### config.mk
export PLATFORM = ihp-sg13g2
export DESIGN_NAME = controller_router_flat
export DESIGN_NICKNAME = d
export VERILOG_FILES = /design/src/rtl/controller_router_if.sv /design/src/rtl/controller_router.sv /design/src/flat_wrapper.sv
export SDC_FILE = /design/constraint.sdc
export NUM_CORES = 1
export LEC_CHECK = 0
export ABC_AREA = 1
export CORE_MARGIN = 20
export CORE_UTILIZATION = 50
export DETAILED_ROUTE_END_ITERATION = 10
export DONT_BUFFER_PORTS = 1
export PLACE_DENSITY = 0.68
export SLEW_MARGIN = 20
export SYNTH_ARGS = -nofsm -noshare
export SYNTH_HDL_FRONTEND = slang
export SYNTH_SLANG_ARGS = --single-unit
### constraint.sdc
create_clock -name clk_in -period 1.72 [get_ports clk_in]
set_clock_uncertainty 0.1 [all_clocks]
set_input_delay 0.258 -clock clk_in [delete_from_list [all_inputs] [get_ports clk_in]]
set_output_delay 0.258 -clock clk_in [all_outputs]
set_load 0.02 [all_outputs]
### src/rtl/controller_router_if.sv
// Config/step handshake bundle for controller_router.
// master drives requests, slave (the router) answers.
interface controller_router_if #(
    parameter int SEL_W = 2
) ();
    logic             cfg_valid_in;
    logic             cfg_console_in;
    logic [SEL_W-1:0] cfg_p0_in;
    logic [SEL_W-1:0] cfg_p1_in;
    logic             step_in;
    logic             cfg_ready_out;
    logic             cfg_err_out;

    modport master (
        output cfg_valid_in,
        output cfg_console_in,
        output cfg_p0_in,
        output cfg_p1_in,
        output step_in,
        input  cfg_ready_out,
        input  cfg_err_out
    );

    modport slave (
        input  cfg_valid_in,
        input  cfg_console_in,
        input  cfg_p0_in,
        input  cfg_p1_in,
        input  step_in,
        output cfg_ready_out,
        output cfg_err_out
    );
endinterface

### src/rtl/controller_router.sv
// Registered router from N_SRC active-low controllers to NES/SNES ports.
// Every mapping change (or reset) blanks all ports to released for a while.
module controller_router #(
    parameter int BTN_W        = 12,
    parameter int N_SRC        = 3,
    parameter int BLANK_CYCLES = 16,
    parameter int SEL_W        = (N_SRC > 1) ? $clog2(N_SRC) : 1
) (
    input  logic                   clk_in,
    input  logic                   reset_in,
    input  logic [N_SRC*BTN_W-1:0] src_in,
    controller_router_if.slave     cfg_if,
    output logic                   cur_console_out,
    output logic [SEL_W-1:0]       cur_p0_out,
    output logic [SEL_W-1:0]       cur_p1_out,
    output logic [BTN_W-1:0]       NES0,
    output logic [BTN_W-1:0]       NES1,
    output logic [BTN_W-1:0]       SNES0,
    output logic [BTN_W-1:0]       SNES1
);

    localparam int CNT_W = $clog2(BLANK_CYCLES + 1);
    // Two spare bits so p+2 and N_SRC compare without wrapping.
    localparam int IDX_W = SEL_W + 2;
    localparam logic [BTN_W-1:0] OFF = '1;
    localparam logic [CNT_W-1:0] CNT_LOAD = CNT_W'(BLANK_CYCLES);
    localparam logic [IDX_W-1:0] N_IDX = IDX_W'(N_SRC);

    typedef enum logic {
        ST_BLANK,
        ST_ACTIVE
    } state_t;

    state_t           r_state;
    state_t           w_state_nxt;
    logic [CNT_W-1:0] r_cnt;
    logic [CNT_W-1:0] w_cnt_nxt;
    logic             r_console;
    logic             w_console_nxt;
    logic [SEL_W-1:0] r_p0;
    logic [SEL_W-1:0] w_p0_nxt;
    logic [SEL_W-1:0] r_p1;
    logic [SEL_W-1:0] w_p1_nxt;
    logic             r_err;
    logic             w_err_nxt;

    logic [BTN_W-1:0] r_nes0;
    logic [BTN_W-1:0] r_nes1;
    logic [BTN_W-1:0] r_snes0;
    logic [BTN_W-1:0] r_snes1;
    logic [BTN_W-1:0] w_nes0_nxt;
    logic [BTN_W-1:0] w_nes1_nxt;
    logic [BTN_W-1:0] w_snes0_nxt;
    logic [BTN_W-1:0] w_snes1_nxt;

    logic [IDX_W-1:0] w_req_p0;
    logic [IDX_W-1:0] w_req_p1;
    logic             w_legal;
    logic             w_same;

    logic             w_s_console;
    logic [IDX_W-1:0] w_s_p0;
    logic [IDX_W-1:0] w_s_p1;

    logic [BTN_W-1:0] w_sel0;
    logic [BTN_W-1:0] w_sel1;
    logic             w_live;

    // Explicit source lookup; unreachable indices yield OFF.
    function automatic logic [BTN_W-1:0] f_pick(
        input logic [N_SRC*BTN_W-1:0] src,
        input logic [SEL_W-1:0]       idx
    );
        logic [BTN_W-1:0] res;
        res = OFF;
        for (int k = 0; k < N_SRC; k++) begin
            if (IDX_W'(idx) == IDX_W'(k)) begin
                res = src[k*BTN_W +: BTN_W];
            end
        end
        return res;
    endfunction

    // Legality and sameness of the requested config.
    always_comb begin
        w_req_p0 = IDX_W'(cfg_if.cfg_p0_in);
        w_req_p1 = IDX_W'(cfg_if.cfg_p1_in);
        w_legal  = (w_req_p0 < N_IDX) &&
                   (w_req_p1 < N_IDX) &&
                   (w_req_p0 != w_req_p1);
        w_same   = (cfg_if.cfg_console_in == r_console) &&
                   (cfg_if.cfg_p0_in == r_p0) &&
                   (cfg_if.cfg_p1_in == r_p1);
    end

    // Next mapping in (console, p0, p1) order, skipping p0 == p1.
    always_comb begin
        w_s_console = r_console;
        w_s_p0      = IDX_W'(r_p0);
        w_s_p1      = IDX_W'(r_p1) + IDX_W'(1);
        if (w_s_p1 == w_s_p0) begin
            w_s_p1 = w_s_p1 + IDX_W'(1);
        end
        if (w_s_p1 >= N_IDX) begin
            w_s_p0 = w_s_p0 + IDX_W'(1);
            w_s_p1 = '0;
            if (w_s_p0 >= N_IDX) begin
                w_s_p0      = '0;
                w_s_p1      = IDX_W'(1);
                w_s_console = ~r_console;
            end
        end
    end

    // FSM next state, config commit and error pulse.
    always_comb begin
        w_state_nxt   = r_state;
        w_cnt_nxt     = r_cnt;
        w_console_nxt = r_console;
        w_p0_nxt      = r_p0;
        w_p1_nxt      = r_p1;
        w_err_nxt     = 1'b0;
        unique case (r_state)
            ST_BLANK: begin
                if (r_cnt <= CNT_W'(1)) begin
                    w_cnt_nxt   = '0;
                    w_state_nxt = ST_ACTIVE;
                end else begin
                    w_cnt_nxt = r_cnt - CNT_W'(1);
                end
            end
            ST_ACTIVE: begin
                if (cfg_if.cfg_valid_in) begin
                    if (!w_legal) begin
                        w_err_nxt = 1'b1;
                    end else if (!w_same) begin
                        w_console_nxt = cfg_if.cfg_console_in;
                        w_p0_nxt      = cfg_if.cfg_p0_in;
                        w_p1_nxt      = cfg_if.cfg_p1_in;
                        w_state_nxt   = ST_BLANK;
                        w_cnt_nxt     = CNT_LOAD;
                    end
                end else if (cfg_if.step_in) begin
                    w_console_nxt = w_s_console;
                    w_p0_nxt      = SEL_W'(w_s_p0);
                    w_p1_nxt      = SEL_W'(w_s_p1);
                    w_state_nxt   = ST_BLANK;
                    w_cnt_nxt     = CNT_LOAD;
                end
            end
            default: begin
                w_state_nxt = ST_BLANK;
                w_cnt_nxt   = CNT_LOAD;
            end
        endcase
    end

    // Port words: live only when the next state is ACTIVE.
    always_comb begin
        w_live      = (w_state_nxt == ST_ACTIVE);
        w_sel0      = f_pick(src_in, r_p0);
        w_sel1      = f_pick(src_in, r_p1);
        w_nes0_nxt  = OFF;
        w_nes1_nxt  = OFF;
        w_snes0_nxt = OFF;
        w_snes1_nxt = OFF;
        if (w_live && !r_console) begin
            w_nes0_nxt = w_sel0;
            w_nes1_nxt = w_sel1;
        end
        if (w_live && r_console) begin
            w_snes0_nxt = w_sel0;
            w_snes1_nxt = w_sel1;
        end
    end

    // State, config and port registers with synchronous reset.
    always_ff @(posedge clk_in) begin
        if (!reset_in) begin
            r_state   <= ST_BLANK;
            r_cnt     <= CNT_LOAD;
            r_console <= 1'b0;
            r_p0      <= '0;
            r_p1      <= SEL_W'(1);
            r_err     <= 1'b0;
            r_nes0    <= OFF;
            r_nes1    <= OFF;
            r_snes0   <= OFF;
            r_snes1   <= OFF;
        end else begin
            r_state   <= w_state_nxt;
            r_cnt     <= w_cnt_nxt;
            r_console <= w_console_nxt;
            r_p0      <= w_p0_nxt;
            r_p1      <= w_p1_nxt;
            r_err     <= w_err_nxt;
            r_nes0    <= w_nes0_nxt;
            r_nes1    <= w_nes1_nxt;
            r_snes0   <= w_snes0_nxt;
            r_snes1   <= w_snes1_nxt;
        end
    end

    assign cfg_if.cfg_ready_out = (r_state == ST_ACTIVE);
    assign cfg_if.cfg_err_out   = r_err;
    assign cur_console_out      = r_console;
    assign cur_p0_out           = r_p0;
    assign cur_p1_out           = r_p1;
    assign NES0                 = r_nes0;
    assign NES1                 = r_nes1;
    assign SNES0                = r_snes0;
    assign SNES1                = r_snes1;

endmodule

### src/flat_wrapper.sv
// flat-port wrapper written by rule: the top's interface ports become plain ports
module controller_router_flat 
#(
    parameter int BTN_W        = 12,
    parameter int N_SRC        = 3,
    parameter int BLANK_CYCLES = 16,
    parameter int SEL_W        = (N_SRC > 1) ? $clog2(N_SRC) : 1
)
  (clk_in, reset_in, src_in, cur_console_out, cur_p0_out, cur_p1_out, NES0, NES1, SNES0, SNES1, cfg_if_cfg_valid_in, cfg_if_cfg_console_in, cfg_if_cfg_p0_in, cfg_if_cfg_p1_in, cfg_if_step_in, cfg_if_cfg_ready_out, cfg_if_cfg_err_out);
  controller_router_if #(.SEL_W(SEL_W)) cfg_if_i ();
  input  logic clk_in;
  input  logic reset_in;
  input  logic [N_SRC*BTN_W-1:0] src_in;
  output logic cur_console_out;
  output logic [SEL_W-1:0] cur_p0_out;
  output logic [SEL_W-1:0] cur_p1_out;
  output logic [BTN_W-1:0] NES0;
  output logic [BTN_W-1:0] NES1;
  output logic [BTN_W-1:0] SNES0;
  output logic [BTN_W-1:0] SNES1;
  input wire logic [$bits(cfg_if_i.cfg_valid_in)-1:0] cfg_if_cfg_valid_in;
  input wire logic [$bits(cfg_if_i.cfg_console_in)-1:0] cfg_if_cfg_console_in;
  input wire logic [$bits(cfg_if_i.cfg_p0_in)-1:0] cfg_if_cfg_p0_in;
  input wire logic [$bits(cfg_if_i.cfg_p1_in)-1:0] cfg_if_cfg_p1_in;
  input wire logic [$bits(cfg_if_i.step_in)-1:0] cfg_if_step_in;
  output wire logic [$bits(cfg_if_i.cfg_ready_out)-1:0] cfg_if_cfg_ready_out;
  output wire logic [$bits(cfg_if_i.cfg_err_out)-1:0] cfg_if_cfg_err_out;
  assign cfg_if_i.cfg_valid_in = cfg_if_cfg_valid_in;
  assign cfg_if_i.cfg_console_in = cfg_if_cfg_console_in;
  assign cfg_if_i.cfg_p0_in = cfg_if_cfg_p0_in;
  assign cfg_if_i.cfg_p1_in = cfg_if_cfg_p1_in;
  assign cfg_if_i.step_in = cfg_if_step_in;
  assign cfg_if_cfg_ready_out = cfg_if_i.cfg_ready_out;
  assign cfg_if_cfg_err_out = cfg_if_i.cfg_err_out;
  controller_router #(.BTN_W(BTN_W), .N_SRC(N_SRC), .BLANK_CYCLES(BLANK_CYCLES), .SEL_W(SEL_W)) u_core (.clk_in(clk_in), .reset_in(reset_in), .src_in(src_in), .cfg_if(cfg_if_i), .cur_console_out(cur_console_out), .cur_p0_out(cur_p0_out), .cur_p1_out(cur_p1_out), .NES0(NES0), .NES1(NES1), .SNES0(SNES0), .SNES1(SNES1));
endmodule
### ihp-sg13g2_excerpts/config.mk
# From ihp-sg13g2/config.mk (excerpt)
# The design's config.mk overrides what is set with ?=.
export DONT_USE_CELLS += \
sg13g2_lgcp_1 \
sg13g2_sighold \
sg13g2_slgcp_1 \
sg13g2_dfrbp_2
export IO_PLACER_V ?= Metal2
export IO_PLACER_H ?= Metal3
export CORE_MARGIN ?= 17.5
export PLACE_DENSITY ?= 0.65
export MIN_ROUTING_LAYER    ?= Metal2
export MAX_ROUTING_LAYER    ?= Metal5
### ihp-sg13g2_excerpts/tech.lef
# From ihp-sg13g2/lef/sg13g2_tech.lef (excerpt)
LAYER Metal2
  TYPE ROUTING ;
  DIRECTION VERTICAL ;
  PITCH 0.48 ;
  WIDTH 0.20 ;
END Metal2
LAYER Metal3
  TYPE ROUTING ;
  DIRECTION HORIZONTAL ;
  PITCH 0.42 ;
  WIDTH 0.20 ;
END Metal3
LAYER Metal4
  TYPE ROUTING ;
  DIRECTION VERTICAL ;
  PITCH 0.48 ;
  WIDTH 0.20 ;
END Metal4
LAYER Metal5
  TYPE ROUTING ;
  DIRECTION HORIZONTAL ;
  PITCH 0.42 ;
  WIDTH 0.20 ;
END Metal5
# From ihp-sg13g2/lef/sg13g2_stdcell.lef (excerpt)
SITE CoreSite
  CLASS CORE ;
  SIZE 0.48 BY 3.78 ;
END CoreSite
### ihp-sg13g2_excerpts/setRC.tcl
# From ihp-sg13g2/setRC.tcl (excerpt)
# kohm/um and pF/um, for estimates until the routed wires are extracted.
set_layer_rc -layer Metal2 -resistance 2.53519E-03 -capacitance 1.69121E-04
set_layer_rc -layer Metal3 -resistance 1.54329E-03 -capacitance 1.82832E-04
set_layer_rc -layer Metal4 -resistance 6.31424E-04 -capacitance 1.66454E-04
set_layer_rc -layer Metal5 -resistance 6.84051E-04 -capacitance 8.57431E-05
set_wire_rc -signal -resistance 2.07259E-03 -capacitance 1.73072E-04
set_wire_rc -clock -resistance 2.48603E-03 -capacitance 1.44812E-04
### ihp-sg13g2_excerpts/cells.lib
/* An excerpt, not the whole library; the values are those that the flow read. It holds, for a
   selection of cell families, the type with the most total area after synthesis of the first run.
   It also covers part of the worst setup path after layout of the first run. Delay tables are given
   for some arcs of that path. Of an arc's conditions, only those that set its delay on the path are
   kept. Further tables are examples, with their first few index points only. Other cells,
   attributes and tables are omitted. */
/* ihp-sg13g2/lib/sg13g2_stdcell_typ_1p20V_25C.lib */
library (sg13g2_stdcell_typ_1p20V_25C) {
  delay_model : table_lookup;
  capacitive_load_unit (1,pf);
  leakage_power_unit : "1pW";
  time_unit : "1ns";
  voltage_unit : "1V";
  nom_temperature : 25;
  nom_voltage : 1.2;
  operating_conditions (sg13g2_stdcell_typ_1p20V_25C) {
    process : 1;
    temperature : 25;
    voltage : 1.2;
  }
  power_lut_template (POWER_7x7ds1) {
    variable_1 : input_transition_time;
    variable_2 : total_output_net_capacitance;
  }
  lu_table_template (TIMING_DELAY_7x7ds1) {
    variable_1 : input_net_transition;
    variable_2 : total_output_net_capacitance;
  }
  power_lut_template (passive_POWER_7x1ds1) {
    variable_1 : input_transition_time;
  }
  cell (sg13g2_dfrbpq_1) {
    area : 48.9888;
    cell_leakage_power : 510.516;
    pin (Q) {
      direction : "output";
      function : "IQ";
      max_capacitance : 0.3;
      timing () {
        related_pin : "CLK";
        timing_sense : non_unate;
        timing_type : rising_edge;
        cell_rise (TIMING_DELAY_7x7ds1) {
          index_1 ("0.0186, 0.0966, 0.174, 0.3294, 0.6408, 1.263, 2.5074");
          index_2 ("0.001, 0.0234, 0.039, 0.0648, 0.108, 0.18, 0.3");
          values ( \
            "0.156312, 0.221556, 0.264872, 0.336742, 0.456284, 0.655461, 0.98727", \
            "0.193883, 0.259702, 0.303134, 0.374646, 0.494267, 0.693571, 1.02603", \
            "0.219552, 0.28525, 0.328671, 0.400172, 0.519756, 0.718981, 1.05283", \
            "0.258003, 0.323679, 0.367198, 0.438686, 0.558207, 0.75734, 1.0894", \
            "0.313349, 0.378983, 0.422406, 0.494019, 0.613563, 0.812697, 1.14462", \
            "0.389671, 0.455303, 0.498808, 0.570266, 0.689911, 0.889149, 1.22102", \
            "0.492522, 0.55849, 0.601935, 0.673454, 0.793027, 0.992345, 1.32417" \
          );
        }
      }
    }
    pin (CLK) {
      direction : "input";
      capacitance : 0.00276968;
      rise_capacitance : 0.00296935;
      fall_capacitance : 0.00253673;
      internal_power () {
        rise_power (passive_POWER_7x1ds1) {
          index_1 ("0.0186, 0.0966");
          values ( \
            "0.0110468, 0.0106605" \
          );
        }
      }
    }
    pin (D) {
      direction : "input";
      capacitance : 0.00141962;
      rise_capacitance : 0.00140953;
      fall_capacitance : 0.00142972;
    }
    pin (RESET_B) {
      direction : "input";
      capacitance : 0.00508666;
      rise_capacitance : 0.00509659;
      fall_capacitance : 0.00507838;
    }
    ff (IQ,IQN) {
      clear : "RESET_B'";
      clocked_on : "CLK";
      next_state : "D";
    }
  }
  cell (sg13g2_inv_1) {
    area : 5.4432;
    cell_leakage_power : 63.0032;
    pin (Y) {
      direction : "output";
      function : "!(A)";
      max_capacitance : 0.3;
    }
    pin (A) {
      direction : "input";
      capacitance : 0.00286745;
      rise_capacitance : 0.0029192;
      fall_capacitance : 0.00281571;
    }
  }
  cell (sg13g2_nand2_2) {
    area : 10.8864;
    pin (Y) {
      direction : "output";
      function : "!(A*B)";
      max_capacitance : 0.6;
      timing () {
        related_pin : "A";
        timing_sense : negative_unate;
        timing_type : combinational;
        cell_fall (TIMING_DELAY_7x7ds1) {
          index_1 ("0.0186, 0.0966, 0.174, 0.3294, 0.6408, 1.263, 2.5074");
          index_2 ("0.001, 0.0468, 0.078, 0.1296, 0.216, 0.36, 0.6");
          values ( \
            "0.027759, 0.128487, 0.194985, 0.3049, 0.488909, 0.795165, 1.30555", \
            "0.0486642, 0.169885, 0.237191, 0.347275, 0.531201, 0.837848, 1.34838", \
            "0.0604594, 0.205843, 0.277278, 0.388975, 0.572965, 0.879277, 1.39052", \
            "0.0763355, 0.262417, 0.345925, 0.467489, 0.655471, 0.962134, 1.4726", \
            "0.099341, 0.346731, 0.452737, 0.598365, 0.809961, 1.12933, 1.64114", \
            "0.131764, 0.467953, 0.607116, 0.796369, 1.05556, 1.42464, 1.97195", \
            "0.178595, 0.631576, 0.82412, 1.07624, 1.41814, 1.88283, 2.53313" \
          );
        }
      }
    }
    pin (A) {
      direction : "input";
      capacitance : 0.00559162;
      rise_capacitance : 0.00568422;
      fall_capacitance : 0.00549903;
    }
    pin (B) {
      direction : "input";
      capacitance : 0.00571313;
      rise_capacitance : 0.00595231;
      fall_capacitance : 0.00547395;
    }
  }
  cell (sg13g2_nand4_1) {
    area : 10.8864;
    cell_leakage_power : 91.5718;
    pin (Y) {
      direction : "output";
      function : "!(A*B*C*D)";
      max_capacitance : 0.3;
      internal_power () {
        related_pin : "D";
        rise_power (POWER_7x7ds1) {
          index_1 ("0.0186, 0.0966");
          index_2 ("0.001, 0.0234");
          values ( \
            "0.00263713, 0.00259477", \
            "0.00240867, 0.00250077" \
          );
        }
      }
    }
    pin (A) {
      direction : "input";
      capacitance : 0.00287103;
      rise_capacitance : 0.00290247;
      fall_capacitance : 0.00283958;
    }
    pin (B) {
      direction : "input";
      capacitance : 0.00301034;
      rise_capacitance : 0.00310698;
      fall_capacitance : 0.00291369;
    }
    pin (C) {
      direction : "input";
      capacitance : 0.00302907;
      rise_capacitance : 0.00313842;
      fall_capacitance : 0.00291972;
    }
    pin (D) {
      direction : "input";
      capacitance : 0.00299934;
      rise_capacitance : 0.00312127;
      fall_capacitance : 0.00287742;
    }
  }
  cell (sg13g2_nor2_1) {
    area : 7.2576;
    cell_leakage_power : 82.9235;
    pin (Y) {
      direction : "output";
      function : "!(A+B)";
      max_capacitance : 0.3;
    }
    pin (A) {
      direction : "input";
      capacitance : 0.00304068;
      rise_capacitance : 0.00301218;
      fall_capacitance : 0.00306918;
    }
    pin (B) {
      direction : "input";
      capacitance : 0.00291906;
      rise_capacitance : 0.00299277;
      fall_capacitance : 0.00284534;
    }
  }
  cell (sg13g2_xnor2_1) {
    area : 14.5152;
    pin (Y) {
      direction : "output";
      function : "!(A^B)";
      max_capacitance : 0.3;
      timing () {
        related_pin : "A";
        timing_sense : positive_unate;
        timing_type : combinational;
        when : "B";
        cell_rise (TIMING_DELAY_7x7ds1) {
          index_1 ("0.0186, 0.0966, 0.174, 0.3294, 0.6408, 1.263, 2.5074");
          index_2 ("0.001, 0.0234, 0.039, 0.0648, 0.108, 0.18, 0.3");
          values ( \
            "0.0729248, 0.140903, 0.184162, 0.255574, 0.375121, 0.574498, 0.906366", \
            "0.10391, 0.172873, 0.216345, 0.287862, 0.407449, 0.606753, 0.939012", \
            "0.125105, 0.195179, 0.238819, 0.31038, 0.43007, 0.62939, 0.961544", \
            "0.155739, 0.228027, 0.271689, 0.343391, 0.463161, 0.66248, 0.994477", \
            "0.198068, 0.277419, 0.320882, 0.392566, 0.512153, 0.711541, 1.04369", \
            "0.25358, 0.345386, 0.390384, 0.462101, 0.581458, 0.78095, 1.11214", \
            "0.325783, 0.438232, 0.486742, 0.560578, 0.68154, 0.882217, 1.21422" \
          );
        }
      }
    }
    pin (A) {
      direction : "input";
      capacitance : 0.00562179;
      rise_capacitance : 0.00565498;
      fall_capacitance : 0.0055886;
    }
    pin (B) {
      direction : "input";
      capacitance : 0.00508831;
      rise_capacitance : 0.00510961;
      fall_capacitance : 0.00506701;
    }
  }
}
After elaboration in Yosys (flattened, before gate mapping)
Index checks and enable logic that the tools add are counted.
{"block": "word_totals", "reg_bits": 60, "latch_bits": 0, "ram_bits": 0, "romBits": 0, "input_bits": 45, "out_inout_bits": 55, "elab_cells": 92, "mem_count": 0}
{"block": "op_classes", "add_sub_neg": 4, "multipliers": 0, "div": 0, "order_cmp": 5, "eq_ne": 14, "shifts": 0, "muxes": 38, "bitwise_logic": 2, "n_reduce_logical": 19}
{"op": "two-way mux 12 bit", "count": 6}
{"op": "two-way mux 5 bit", "count": 5}
{"op": "two-way mux 2 bit", "count": 11}
{"op": "two-way mux 1 bit", "count": 13}
{"op": "case mux 5 bit (2 select lines)", "count": 1}
{"op": "inequality test 3 bit (second input constant)", "count": 3}
{"op": "adder 2 x 1 -> 3 bit (second input constant)", "count": 2}
{"op": "logical AND 1 bit", "count": 6}
{"op": "AND reduction 3 bit", "count": 2}
{"op": "AND reduction 6 bit", "count": 1}
{"op": "nonzero test 2 bit", "count": 3}
{"op": "<= comparator 5 x 1 -> 1 bit (second input constant)", "count": 1}
{"op": "AND reduction 5 bit", "count": 1}
{"op": "subtractor 5 x 1 -> 5 bit (second input constant)", "count": 1}
{"op": "adder 4 x 1 -> 4 bit (second input constant)", "count": 1}
{"op": "equality test 2 x 1 -> 1 bit (second input constant)", "count": 2}
{"op": "equality test 2 bit", "count": 2}
{"op": "equality test 2 bit (second input constant)", "count": 2}
{"op": "equality test 4 x 2 -> 1 bit", "count": 1}
{"op": "greater-or-equal comparator 4 x 2 -> 1 bit (second input constant)", "count": 1}
{"op": "zero test 2 bit", "count": 2}
{"op": "less-than comparator 2 bit (second input constant)", "count": 2}
{"op": "two-way mux 4 bit", "count": 1}
{"op": "AND reduction 2 bit", "count": 2}
{"op": "9 further kinds", "count": 10}

Longest topological paths before layout
Gate-level depths: netlist of the first run.
{"block": "logic_depth", "ltp_word": 9, "ltp_mapped": 11}

Worst setup path before layout of the first run
No wires, ideal clock.
{"block": "synth_path", "path_type": "reg-to-reg", "start": "register u_core.r_console (netlist: u_core.cur_console_out)", "end": "register u_core.r_snes0[10] (netlist: u_core.SNES0[10])", "setup_ns": 0.135, "arrival_ns": 1.068, "required_time_ns": 1.485, "setup_slack_ns": 0.416, "path_stages_with_launch": 12, "synth_period_minus_slack_ns": 1.304, "cell_sequence": "dfrbpq_1 > buf_8 > xnor2_1 > nand2_1 > nor2b_1 > nand2_1 > nand2_1 > nand2_2 > a21oi_2 > buf_4 > buf_8 > nand4_1"}
{"block": "synth_between", "elab_chain_len": 9}
{"element": "start: declaration", "line": "controller_router.sv:38", "source": "logic r_console;"}
{"element": "start signal: assignment", "line": "controller_router.sv:193", "source": "r_console <= w_console_nxt;"}
{"element": "equality test 1 bit", "line": "controller_router.sv:91", "source": "w_same = (cfg_if.cfg_console_in == r_console) &&"}
{"element": "logical AND 1 bit", "line": "controller_router.sv:91"}
{"element": "logical AND 1 bit", "line": "controller_router.sv:92", "source": "(cfg_if.cfg_p0_in == r_p0) &&"}
{"element": "two-way mux 1 bit", "line": "controller_router.sv:136", "source": "end else if (!w_same) begin"}
{"element": "two-way mux 1 bit", "line": "controller_router.sv:134", "source": "if (!w_legal) begin"}
{"element": "two-way mux 1 bit", "line": "controller_router.sv:133", "source": "if (cfg_if.cfg_valid_in) begin"}
{"element": "case mux 1 bit (2 select lines)", "line": "controller_router.sv:123", "source": "unique case (r_state)"}
{"element": "logical AND 1 bit (*)", "line": "controller_router.sv:171", "source": "if (w_live && r_console) begin"}
{"element": "AND reduction 2 bit (no line) (*)"}
{"element": "end signal: assignment", "line": "controller_router.sv:199", "source": "r_snes0 <= w_snes0_nxt;"}
{"element": "end: declaration", "line": "controller_router.sv:49", "source": "logic [BTN_W-1:0] r_snes0;"}
Every way passes the cells marked *; elsewhere a longest branch is shown, timed or not.
A chain may end at the register's enable or synchronous reset.

Worst setup path after layout of the first run
{"block": "layout_path", "start": "register u_core.r_p0[1] (netlist: u_core.cur_p0_out[1])", "end": "register u_core.r_nes0[11] (netlist: u_core.NES0[11])"}
{"block": "layout_between", "elab_chain_len": 9, "elab_cells_between_ends": 15, "classes_between": "3 x eq/ne; 7 x mux; 5 x reduce/logical"}
{"element": "start: declaration", "line": "controller_router.sv:40", "source": "logic [SEL_W-1:0] r_p0;"}
{"element": "start signal: assignment", "line": "controller_router.sv:194", "source": "r_p0 <= w_p0_nxt;"}
{"element": "equality test 2 bit", "line": "controller_router.sv:92"}
{"element": "logical AND 1 bit", "line": "controller_router.sv:91"}
{"element": "logical AND 1 bit", "line": "controller_router.sv:92"}
{"element": "two-way mux 1 bit", "line": "controller_router.sv:136"}
{"element": "two-way mux 1 bit", "line": "controller_router.sv:134"}
{"element": "two-way mux 1 bit", "line": "controller_router.sv:133"}
{"element": "case mux 1 bit (2 select lines)", "line": "controller_router.sv:123"}
{"element": "logical AND 1 bit", "line": "controller_router.sv:167", "source": "if (w_live && !r_console) begin"}
{"element": "AND reduction 2 bit (no line)"}
{"element": "end signal: assignment", "line": "controller_router.sv:197", "source": "r_nes0 <= w_nes0_nxt;"}
{"element": "end: declaration", "line": "controller_router.sv:47", "source": "logic [BTN_W-1:0] r_nes0;"}
Several ways; a longest one is shown, not always the timed one.

The excerpt's cells in the synthesized netlist of the first run
{"lib_cell": "dfrbpq_1", "count": 60, "area_um2": 2939.3}
{"lib_cell": "nand4_1", "count": 51, "area_um2": 555.2}
{"lib_cell": "inv_1", "count": 43, "area_um2": 234.1}
{"lib_cell": "nor2_1", "count": 20, "area_um2": 145.2}
{"lib_cell": "xnor2_1", "count": 4, "area_um2": 58.1}
{"lib_cell": "nand2_2", "count": 1, "area_um2": 10.9}
{"lib_cell": "types not in the excerpt (19)", "count": 157, "area_um2": 1378.7}
{"lib_cell": "total", "count": 336, "area_um2": 5321.4}

Slew, load and delay along the final worst setup path of the first run
Extracted parasitics: loads include the wires, and delays are computed at the effective capacitance, not at the whole load.
{"block": "layout_path_start", "path_type": "reg-to-reg", "launch_clk_at_ns": 0.3237}
{"lib_cell": "dfrbpq_1", "pins": "CLK -> Q", "edges": "rise -> rise", "wire_delay_in_ns": 0.0000, "input_slew_ns": 0.0317, "fanout": 6, "output_load_pF": 0.0476, "cell_delay_ns": 0.2945, "out_arrival_ns": 0.6181}
{"lib_cell": "xnor2_1", "pins": "A -> Y", "edges": "rise -> rise", "wire_delay_in_ns": 0.0007, "input_slew_ns": 0.1974, "fanout": 1, "output_load_pF": 0.0036, "cell_delay_ns": 0.1378, "out_arrival_ns": 0.7566}
{"lib_cell": "nand2_1", "pins": "B -> Y", "edges": "rise -> fall", "wire_delay_in_ns": 0.0000, "input_slew_ns": 0.0771, "fanout": 1, "output_load_pF": 0.0050, "cell_delay_ns": 0.0717, "out_arrival_ns": 0.8283}
{"lib_cell": "nor2b_1", "pins": "A -> Y", "edges": "fall -> rise", "wire_delay_in_ns": 0.0000, "input_slew_ns": 0.0485, "fanout": 1, "output_load_pF": 0.0048, "cell_delay_ns": 0.0674, "out_arrival_ns": 0.8957}
{"lib_cell": "nand2_1", "pins": "A -> Y", "edges": "rise -> fall", "wire_delay_in_ns": 0.0001, "input_slew_ns": 0.0614, "fanout": 1, "output_load_pF": 0.0052, "cell_delay_ns": 0.0623, "out_arrival_ns": 0.9581}
{"lib_cell": "nand2_1", "pins": "A -> Y", "edges": "fall -> rise", "wire_delay_in_ns": 0.0000, "input_slew_ns": 0.0476, "fanout": 1, "output_load_pF": 0.0069, "cell_delay_ns": 0.0494, "out_arrival_ns": 1.0076}
{"lib_cell": "nand2_2", "pins": "A -> Y", "edges": "rise -> fall", "wire_delay_in_ns": 0.0000, "input_slew_ns": 0.0438, "fanout": 6, "output_load_pF": 0.0271, "cell_delay_ns": 0.0955, "out_arrival_ns": 1.1031}
{"lib_cell": "a21oi_2", "pins": "A1 -> Y", "edges": "fall -> rise", "wire_delay_in_ns": 0.0002, "input_slew_ns": 0.0924, "fanout": 2, "output_load_pF": 0.0096, "cell_delay_ns": 0.0927, "out_arrival_ns": 1.1961}
{"lib_cell": "buf_1", "pins": "A -> X", "edges": "rise -> rise", "wire_delay_in_ns": 0.0001, "input_slew_ns": 0.0806, "fanout": 6, "output_load_pF": 0.0271, "cell_delay_ns": 0.1523, "out_arrival_ns": 1.3485}
{"lib_cell": "buf_1", "pins": "A -> X", "edges": "rise -> rise", "wire_delay_in_ns": 0.0005, "input_slew_ns": 0.1166, "fanout": 8, "output_load_pF": 0.0327, "cell_delay_ns": 0.1806, "out_arrival_ns": 1.5297}
{"lib_cell": "nand4_1", "pins": "A -> Y", "edges": "rise -> fall", "wire_delay_in_ns": 0.0002, "input_slew_ns": 0.1393, "fanout": 1, "output_load_pF": 0.0052, "cell_delay_ns": 0.1301, "out_arrival_ns": 1.6600}
{"block": "layout_capture", "arrival_ns": 1.6601, "required_time_ns": 1.8013, "setup_slack_ns": 0.1412}

==> flow_summary.json, run 1 <==
{
  "gp_congestion": 0.542,
  "hold_end": "u_core.cur_p1_out[0]",
  "first_global_vias": 2540,
  "die_w_um": 143,
  "numCtsBuffers": 17,
  "r2r_end": "u_core.NES0[11]",
  "leakage_nw": 267,
  "dr.pass1.iters": 4,
  "fillers": 541,
  "synth_top_cell_by_area": "dfrbpq_1",
  "fin_crit_sh": 0.918,
  "slowest_stage": "dfrbpq_1",
  "r2r_slack_ps": 140,
  "clk_latency_ps": 320,
  "ios": 100,
  "ys_ff_latch": 60,
  "p_sw_frac": 0.253,
  "grt_max_degree": 17,
  "start_util": 0.527,
  "timing.hold.ws_ps": 16.2,
  "r2r_cells": 10,
  "wl_metal2_um": 6130,
  "finalPower_mw": 3.92,
  "p_switching_mw": 0.991,
  "violations": "fanout limit",
  "worst_pin_slew_ps": 274,
  "cts_setup_buffers": 0,
  "syn_area_per_cell_um2": 15.8,
  "syn_to_final_growth_pct": 18.0,
  "antennaDiodeCount": 0,
  "wl_metal3_um": 5650,
  "critPathCaptureType": "register",
  "drc_errors": 0,
  "synth_top_area_frac": 0.552,
  "vias": 2515,
  "yosys-top-cells-area": "dfrbpq_1 (55%), nand4_1 (10%), nand2_1 (8.2%)",
  "p_seq_frac": 0.538,
  "tap_cells": 0,
  "worstHoldStart": "cfg_if_cfg_valid_in",
  "ys_seq_area_frac": 0.552,
  "criticalPathCategory": "reg -> reg",
  "wl_per_cell_um": 27.9,
  "placed_cell_area_um2": 5850,
  "multi_input_area_um2": 1950,
  "cts_max_level": 4,
  "cp_top_family": "simple AND/OR/NAND/NOR gates",
  "drt_iter0_drc": 119,
  "cts_max_path_buffers": 2,
  "critPathMaxStageDelay_ps": 290,
  "synth_common_cells": "dfrbpq_1 (60), nand2_1 (60), nand4_1 (51), inv_1 (43), nor2_1 (20)",
  "io_buffers": 0,
  "path_cells": "xnor2_1, nand2_1, nor2b_1, nand2_1, nand2_1, nand2_2, a21oi_2, buf_1, buf_1, nand4_1",
  "slew_viol_final": 0,
  "synth_ff_type": "dfrbpq_1",
  "core_um2": 10100,
  "track_usage": 0.0840,
  "critPathArrivalTime_ps": 1660,
  "path_buf_inv": 2,
  "regArea_um2": 2940,
  "cts.sinks": 60,
  "fanout_violations": 1,
  "slew_headroom": 0.891,
  "finalSetupViolations": 0,
  "drtAntennaViolNets": 0,
  "final_core_util": 0.622,
  "ys_warn_count": 1,
  "die-area_um2": 20500,
  "status": "finished with violations",
  "fmax_mhz": 633,
  "worst_path_most_repeated_cell": "nand2_1",
  "layout_min_cycle_time_ps": 1580,
  "gr-total-overflow": 0,
  "syn_inst": 336,
  "grt_antenna_before_repair": 0,
  "min_path_type": "in -> reg",
  "intPower_mw": 2.92,
  "power.density_nw_per_um2": 624,
  "hold_depth": 3,
  "hpwl_um": 9890,
  "ctsResizeCount": 0,
  "synth_cell_types": 25,
  "wirelength_um": 12100,
  "cts-root-buf": "buf_4",
  "hold_viol_final": 0,
  "cts_hold_buf": 1,
  "ir_worst_vdd_mv": 12.3,
  "grt_pass1_wl_um": 18000,
  "drive_gt1_frac": 0.0576,
  "cts_tree": "built",
  "clk_pin_slew_worst_paths_ps": 30,
  "critPathMaxFanout": 8,
  "std_cell_rows": 26,
  "rsz0062_at_grt": "no",
  "max_cap_viol_count": 0,
  "pwr-share-comb": 0.182,
  "wl_metal4_um": 333,
  "crit_required_ps": 1800,
  "stdcell_area_um2": 6280,
  "tns_ps": 0,
  "synthesis.area_um2": 5320,
  "die_h_um": 143,
  "start_kind": "register",
  "r2r_start": "u_core.cur_p0_out[1]",
  "via_per_inst": 5.79,
  "nNetsFinal": 477,
  "clockPowerShare": 0.279
}
cell type report:
cell class                      instances  area share
Sequential cell                        60       0.468
Inverter                               43      0.0373
Multi-Input combinational cell        213       0.311
Tie cell                               60      0.0694
Clock buffer                           17      0.0624
Timing Repair Buffer                   37      0.0480
Clock inverter                          4     0.00347
worst max-delay path by stage:
stage | to | start | depth (start not counted)
after floorplan | u_core.SNES0[10] | u_core.cur_console_out | 11
after global placement | u_core.NES0[8] | u_core.cur_p0_out[1] | 10
after detailed placement | u_core.NES0[11] | u_core.cur_p0_out[1] | 10
after CTS | u_core.NES0[11] | u_core.cur_p0_out[1] | 10
after global routing | u_core.NES0[11] | u_core.cur_p0_out[1] | 10
final | u_core.NES0[11] | u_core.cur_p0_out[1] | 10
layer usage:
layer	track usage	share of wire	vias to the layer above
Metal5	0	0.0015	-
Metal4	0	0.027	2
Metal3	0.140	0.47	50
Metal2	0.203	0.51	1148
Metal1	-	-	1315
layout by cell type, fill, tap and decap left out, types with 4 or more instances in the layout:
master,instances
nand2_1,60
dfrbpq_1,60
tiehi,60
nand4_1,51
inv_1,47
buf_1,31
nor2_1,20
nand3_1,17
buf_8,17
nand2b_1,14
o21ai_1,13
a21oi_1,12
a22oi_1,6
xnor2_1,4
buf_2,4
cell families after synthesis:
logic type / Yosys count / share of synthesized area
and+or+nand+nor: 171 / 0.283
AOI/OAI and AO/OA: 36 / 0.0681
other: 1 / 0.00136
DFF: 60 / 0.552
xor gates and xnor gates: 6 / 0.0164
buffers and inverters: 62 / 0.0791
stage by stage:
stage	setup WS [ps]	cells
final	141	434
after global routing	7.44	434
after CTS	132	434
after detailed placement	151	412
after global placement	251	412
after floorplan	416	395
worst reg2reg max path, delay by kind of cell, from the launching register on:
family / cells / stage delay, ps
buffers and inverters: 2 / 330
AOI/OAI and AO/OA: 1 / 90
and+or+nand+nor: 6 / 480
DFF: 1 / 290
xor gates and xnor gates: 1 / 140
state kept, by name, summed over array words and instances (netlist names):
| signal | cells |
|---|---|
| u_core.SNES1 | 12 |
| u_core.cur_p1_out | 2 |
| u_core.r_cnt | 5 |
| u_core.SNES0 | 12 |
| u_core.cfg_if.cfg_ready_out | 1 |
| u_core.NES1 | 12 |
| u_core.cur_console_out | 1 |
| u_core.cfg_if.cfg_err_out | 1 |
| u_core.NES0 | 12 |
| u_core.cur_p0_out | 2 |
power groups by stage:
stage	Combinational, mW	Clock [mW]	Sequential [mW]
after CTS	0.702	1.12	2.11
after detailed placement	0.695	0	2.13
after global placement	0.677	0	2.13
after global routing	0.788	1.17	2.12
final	0.714	1.09	2.11
after floorplan	0.488	0	2.10
Note: power is estimated with default switching activity, not from simulation.
==> inputs of run 2 (changes only) <==
CORE_ASPECT_RATIO = 1.25   (was unset)
==> flow_summary.json, run 2 (synthesized netlist as in run 1, its figures left out) <==
{
  "drc_errors": 0,
  "finalPower_mw": 3.94,
  "clockPowerShare": 0.280,
  "die_w_um": 132,
  "gr-max-usage-layer": "Metal2",
  "tap_cells": 0,
  "via_per_inst": 6.02,
  "first_global_vias": 2478,
  "die-area_um2": 20500,
  "critPathArrivalTime_ps": 1630,
  "hold_depth": 3,
  "path_cells": "nor2_1, buf_1, a221oi_1, dlygate4sd3_1, nand4_1",
  "cp_top_family": "buffers and inverters",
  "criticalPathCategory": "reg -> reg",
  "p_sw_frac": 0.250,
  "start_kind": "register",
  "gr-total-overflow": 0,
  "core_um2": 10100,
  "mostFrequentLayoutCells": "nand2_1 (60), dfrbpq_1 (60), tiehi (60), nand4_1 (51), inv_1 (47)",
  "die_h_um": 155,
  "drt_iter0_drc": 203,
  "dr.pass1.iters": 4,
  "crit_required_ps": 1820,
  "critPathCaptureType": "register",
  "fanout_violations": 1,
  "hpwl_um": 9690,
  "cts.sinks": 60,
  "ios": 100,
  "final_core_util": 0.634,
  "worst_pin_slew_ps": 399,
  "drtAntennaViolNets": 0,
  "clk_pin_slew_worst_paths_ps": 30,
  "r2r_cells": 5,
  "tns_ps": 0,
  "cts_tree": "built",
  "slowest_stage": "dlygate4sd3_1",
  "critPathMaxFanout": 8,
  "fillers": 543,
  "cts_max_path_buffers": 2,
  "vias": 2638,
  "fmax_mhz": 654,
  "timing.hold.ws_ps": 15.3,
  "intPower_mw": 2.96,
  "grtUsagemetal3": 0.126,
  "leakage_nw": 258,
  "max_cap_viol_count": 0,
  "dp_slack_ps": 227,
  "grt_use_metal4": 0.00208,
  "pwr-share-comb": 0.185,
  "wl_per_cell_um": 27.6,
  "fin_crit_sh": 0.890,
  "io_buffers": 0,
  "grt_pass1_wl_um": 17600,
  "path_buf_inv": 2,
  "ctsResizeCount": 0,
  "violations": "fanout limit",
  "slew_viol_final": 0,
  "cp_num_cells": 5,
  "p_seq_frac": 0.535,
  "numCtsBuffers": 17,
  "power.density_nw_per_um2": 618,
  "nNetsFinal": 481,
  "syn_to_final_growth_pct": 19.7,
  "layout_min_cycle_time_ps": 1530,
  "drive_gt1_frac": 0.0594,
  "cts_max_level": 4,
  "rsz0062_at_grt": "no",
  "track_usage": 0.0815,
  "finalSetupViolations": 0,
  "min_path_type": "in -> reg",
  "grt_antenna_before_repair": 0,
  "std_cell_rows": 29,
  "hold_viol_final": 0,
  "grt_max_degree": 17,
  "ir_worst_vdd_mv": 9.98,
  "antennaDiodeCount": 0,
  "slew_headroom": 0.841,
  "clk_latency_ps": 330,
  "critPathMaxStageDelay_ps": 430,
  "wirelength_um": 12100,
  "fin_ws_ps": 190,
  "start_util": 0.530,
  "cts-root-buf": "buf_4",
  "p_switching_mw": 0.983,
  "grtUsagemetal2": 0.209,
  "gp_congestion": 0.597,
  "status": "finished with violations"
}
[run 2: cell count changes in the layout (fill, tap and decap cells not counted), sizes merged]
cell | before | now
dlygate4sd3 | 1 | 5
[run 2: worst paths after layout]
kind              slack, ps            startpoint                   end
setup / recovery        190  u_core.cur_p1_out[0]       u_core.SNES1[3]
hold / removal           20   cfg_if_cfg_valid_in  u_core.cur_p1_out[0]
setup reg to reg        190  u_core.cur_p1_out[0]       u_core.SNES1[3]
hold reg to reg         200       u_core.r_cnt[4]       u_core.r_cnt[4]
[run 2: cell type report]
class | instances | area (µm²) | share of cell area
clock buffers | 17 | 392 | 0.0615
flip-flops and latches | 60 | 2940 | 0.461
inverters | 43 | 234 | 0.0367
multi-input cells | 213 | 1950 | 0.307
clock inverters | 4 | 21.8 | 0.00342
repair buffers | 41 | 394 | 0.0618
tie cells | 60 | 435 | 0.0684
[run 2: timing repair]
action,CTS,global route
endpoints found under the setup margin,0,0
setup buffers,0,0
hold buffers,1,4
hold endpoints to repair,4,4
[run 2: stage by stage]
stage / std cells / cell area [µm²]
finish: 438 / 6370
global route: 438 / 6370
CTS: 434 / 6310
detailed placement: 412 / 5880
global placement: 412 / 5880
floorplan: 395 / 5750
[run 2: worst reg2reg max path: cells and delay by family, from the launching register on]
family	cells	stage delay, ps
and+or+nand+nor	2	240
AOI/OAI and AO/OA	1	220
DFF	1	250
buffers and inverters	2	610
[run 2: power groups by stage]
| stage | Clock (mW) | Combinational [mW] | Sequential [mW] |
|---|---|---|---|
| final | 1.10 | 0.731 | 2.11 |
| after global routing | 1.18 | 0.811 | 2.12 |
| after CTS | 1.12 | 0.713 | 2.11 |
| after detailed placement | 0 | 0.707 | 2.13 |
| after global placement | 0 | 0.701 | 2.13 |
| after floorplan | 0 | 0.488 | 2.10 |
[run 2: metal layers]
metal	routed length (µm)	vias up
Metal5	47	-
Metal4	842	5
Metal3	5280	114
Metal2	5920	1190
Metal1	-	1329
==> inputs of run 3 (changes only) <==
clock period = 1.5 ns   (was 1.72 ns; I/O delays follow)
==> flow_summary.json, run 3 (synthesized netlist as in run 1, its figures left out) <==
{
  "status": "finished with violations",
  "violations": "fanout limit",
  "drc_errors": 0,
  "cts_tree": "built",
  "worst_pin_slew_ps": 345,
  "core_um2": 10100,
  "mostFrequentLayoutCells": "nand2_1 (60), dfrbpq_1 (60), tiehi (60), nand4_1 (51), inv_1 (47)",
  "nNetsFinal": 498,
  "clk_pin_slew_worst_paths_ps": 30,
  "intPower_mw": 3.36,
  "fillers": 504,
  "min_path_type": "in -> reg",
  "grt_antenna_before_repair": 0,
  "cp-startpoint": "u_core.r_cnt[1]",
  "hpwl_um": 9910,
  "slew_viol_final": 0,
  "power.density_nw_per_um2": 681,
  "dr.pass1.iters": 4,
  "numCtsBuffers": 17,
  "start_util": 0.530,
  "drive_gt1_frac": 0.0593,
  "wl_per_cell_um": 27.8,
  "p_seq_frac": 0.537,
  "gr-max-usage-layer": "Metal2",
  "clockPowerShare": 0.281,
  "grt_use_metal4": 0.00231,
  "drtAntennaViolNets": 0,
  "die-area_um2": 20500,
  "drt_iter0_drc": 258,
  "gr-total-overflow": 0,
  "io_buffers": 0,
  "r2r_start": "u_core.r_cnt[1]",
  "max_cap_viol_count": 0,
  "r2r_slack_ps": 80,
  "hold_viol_final": 0,
  "track_usage": 0.0866,
  "grtUsagemetal3": 0.128,
  "tap_cells": 0,
  "ios": 100,
  "via_per_inst": 5.95,
  "grt_max_degree": 17,
  "clk_latency_ps": 340,
  "ir_worst_vdd_mv": 3.69,
  "cts.sinks": 60,
  "start_kind": "register",
  "cts_max_path_buffers": 2,
  "gp_congestion": 0.596,
  "wirelength_um": 12700,
  "fanout_violations": 1,
  "tns_ps": 0,
  "placed_cell_area_um2": 5890,
  "fin_crit_sh": 0.947,
  "p_switching_mw": 1.12,
  "die_h_um": 155,
  "crit_required_ps": 1580,
  "pwr-share-comb": 0.182,
  "final_core_util": 0.655,
  "vias": 2708,
  "slew_headroom": 0.862,
  "dp_slack_ps": 71.9,
  "critPathCaptureType": "register",
  "fmax_mhz": 704,
  "syn_to_final_growth_pct": 23.7,
  "antennaDiodeCount": 0,
  "leakage_nw": 252,
  "first_global_vias": 2599,
  "criticalPathCategory": "reg -> reg",
  "p_sw_frac": 0.251,
  "worstHoldStart": "src_in[5]",
  "rsz0062_at_grt": "no",
  "cts-root-buf": "buf_4",
  "stdcell_area_um2": 6580,
  "cts_max_level": 4,
  "fin_ws_ps": 79.2,
  "grt_pass1_wl_um": 18700,
  "critPathArrivalTime_ps": 1500,
  "finalSetupViolations": 0,
  "layout_min_cycle_time_ps": 1420,
  "grtUsagemetal2": 0.229,
  "timing.hold.ws_ps": 9.20,
  "critPathMaxFanout": 8,
  "die_w_um": 132,
  "std_cell_rows": 29
}
## run 3: cell types whose count changed in the layout (fill, tap and decap cells not counted), sizes merged
cell / delta
buf: +6
dlygate4sd3: +11
## run 3: worst max-delay path: stages (launching register included)
cell      delay, ps
dfrbpq_1        190
nor3_1          160
a21oi_1         190
inv_1           140
buf_2           160
buf_1           170
nand4_1         170
## run 3: area by class of cell
class,instances,area [µm²],area share
repair buffers,58,608,0.0923
clock buffers,17,392,0.0595
inverters,43,234,0.0355
multi-input cells,213,1950,0.297
tie cells,60,435,0.0661
flip-flops and latches,60,2940,0.446
clock inverters,4,21.8,0.00331
## run 3: metal layers
metal	up-vias	routed length, µm
Metal5	-	0
Metal4	0	677
Metal3	115	5410
Metal2	1232	6570
Metal1	1361	-
## run 3: stage by stage
step	std cells	power, mW
2_1_floorplan	395	2.97
3_3_place_gp	416	3.18
3_5_place_dp	416	3.21
4_1_cts	452	4.51
5_1_grt	455	4.70
6_report	455	4.49
## run 3: timing repair
item | in CTS | in global routing
endpoints found under the setup margin | 0 | 24
setup buffers | 0 | 2
hold buffers | 15 | 1
gates resized for setup | 0 | 2
hold endpoints to repair | 20 | 2
## run 3: path summary, 6_finish.rpt
check             depth (start not counted)               to
setup / recovery                          6  u_core.SNES0[6]
hold / removal                            2  u_core.SNES1[5]
setup reg to reg                          6  u_core.SNES0[6]
hold reg to reg                           2  u_core.r_cnt[4]
## run 3: power groups by stage
stage | combinational [mW] | clock (mW) | sequential [mW]
after global routing | 0.902 | 1.36 | 2.43
after global placement | 0.747 | 0 | 2.44
after detailed placement | 0.769 | 0 | 2.44
final | 0.818 | 1.26 | 2.41
after floorplan | 0.560 | 0 | 2.41
after CTS | 0.800 | 1.30 | 2.42
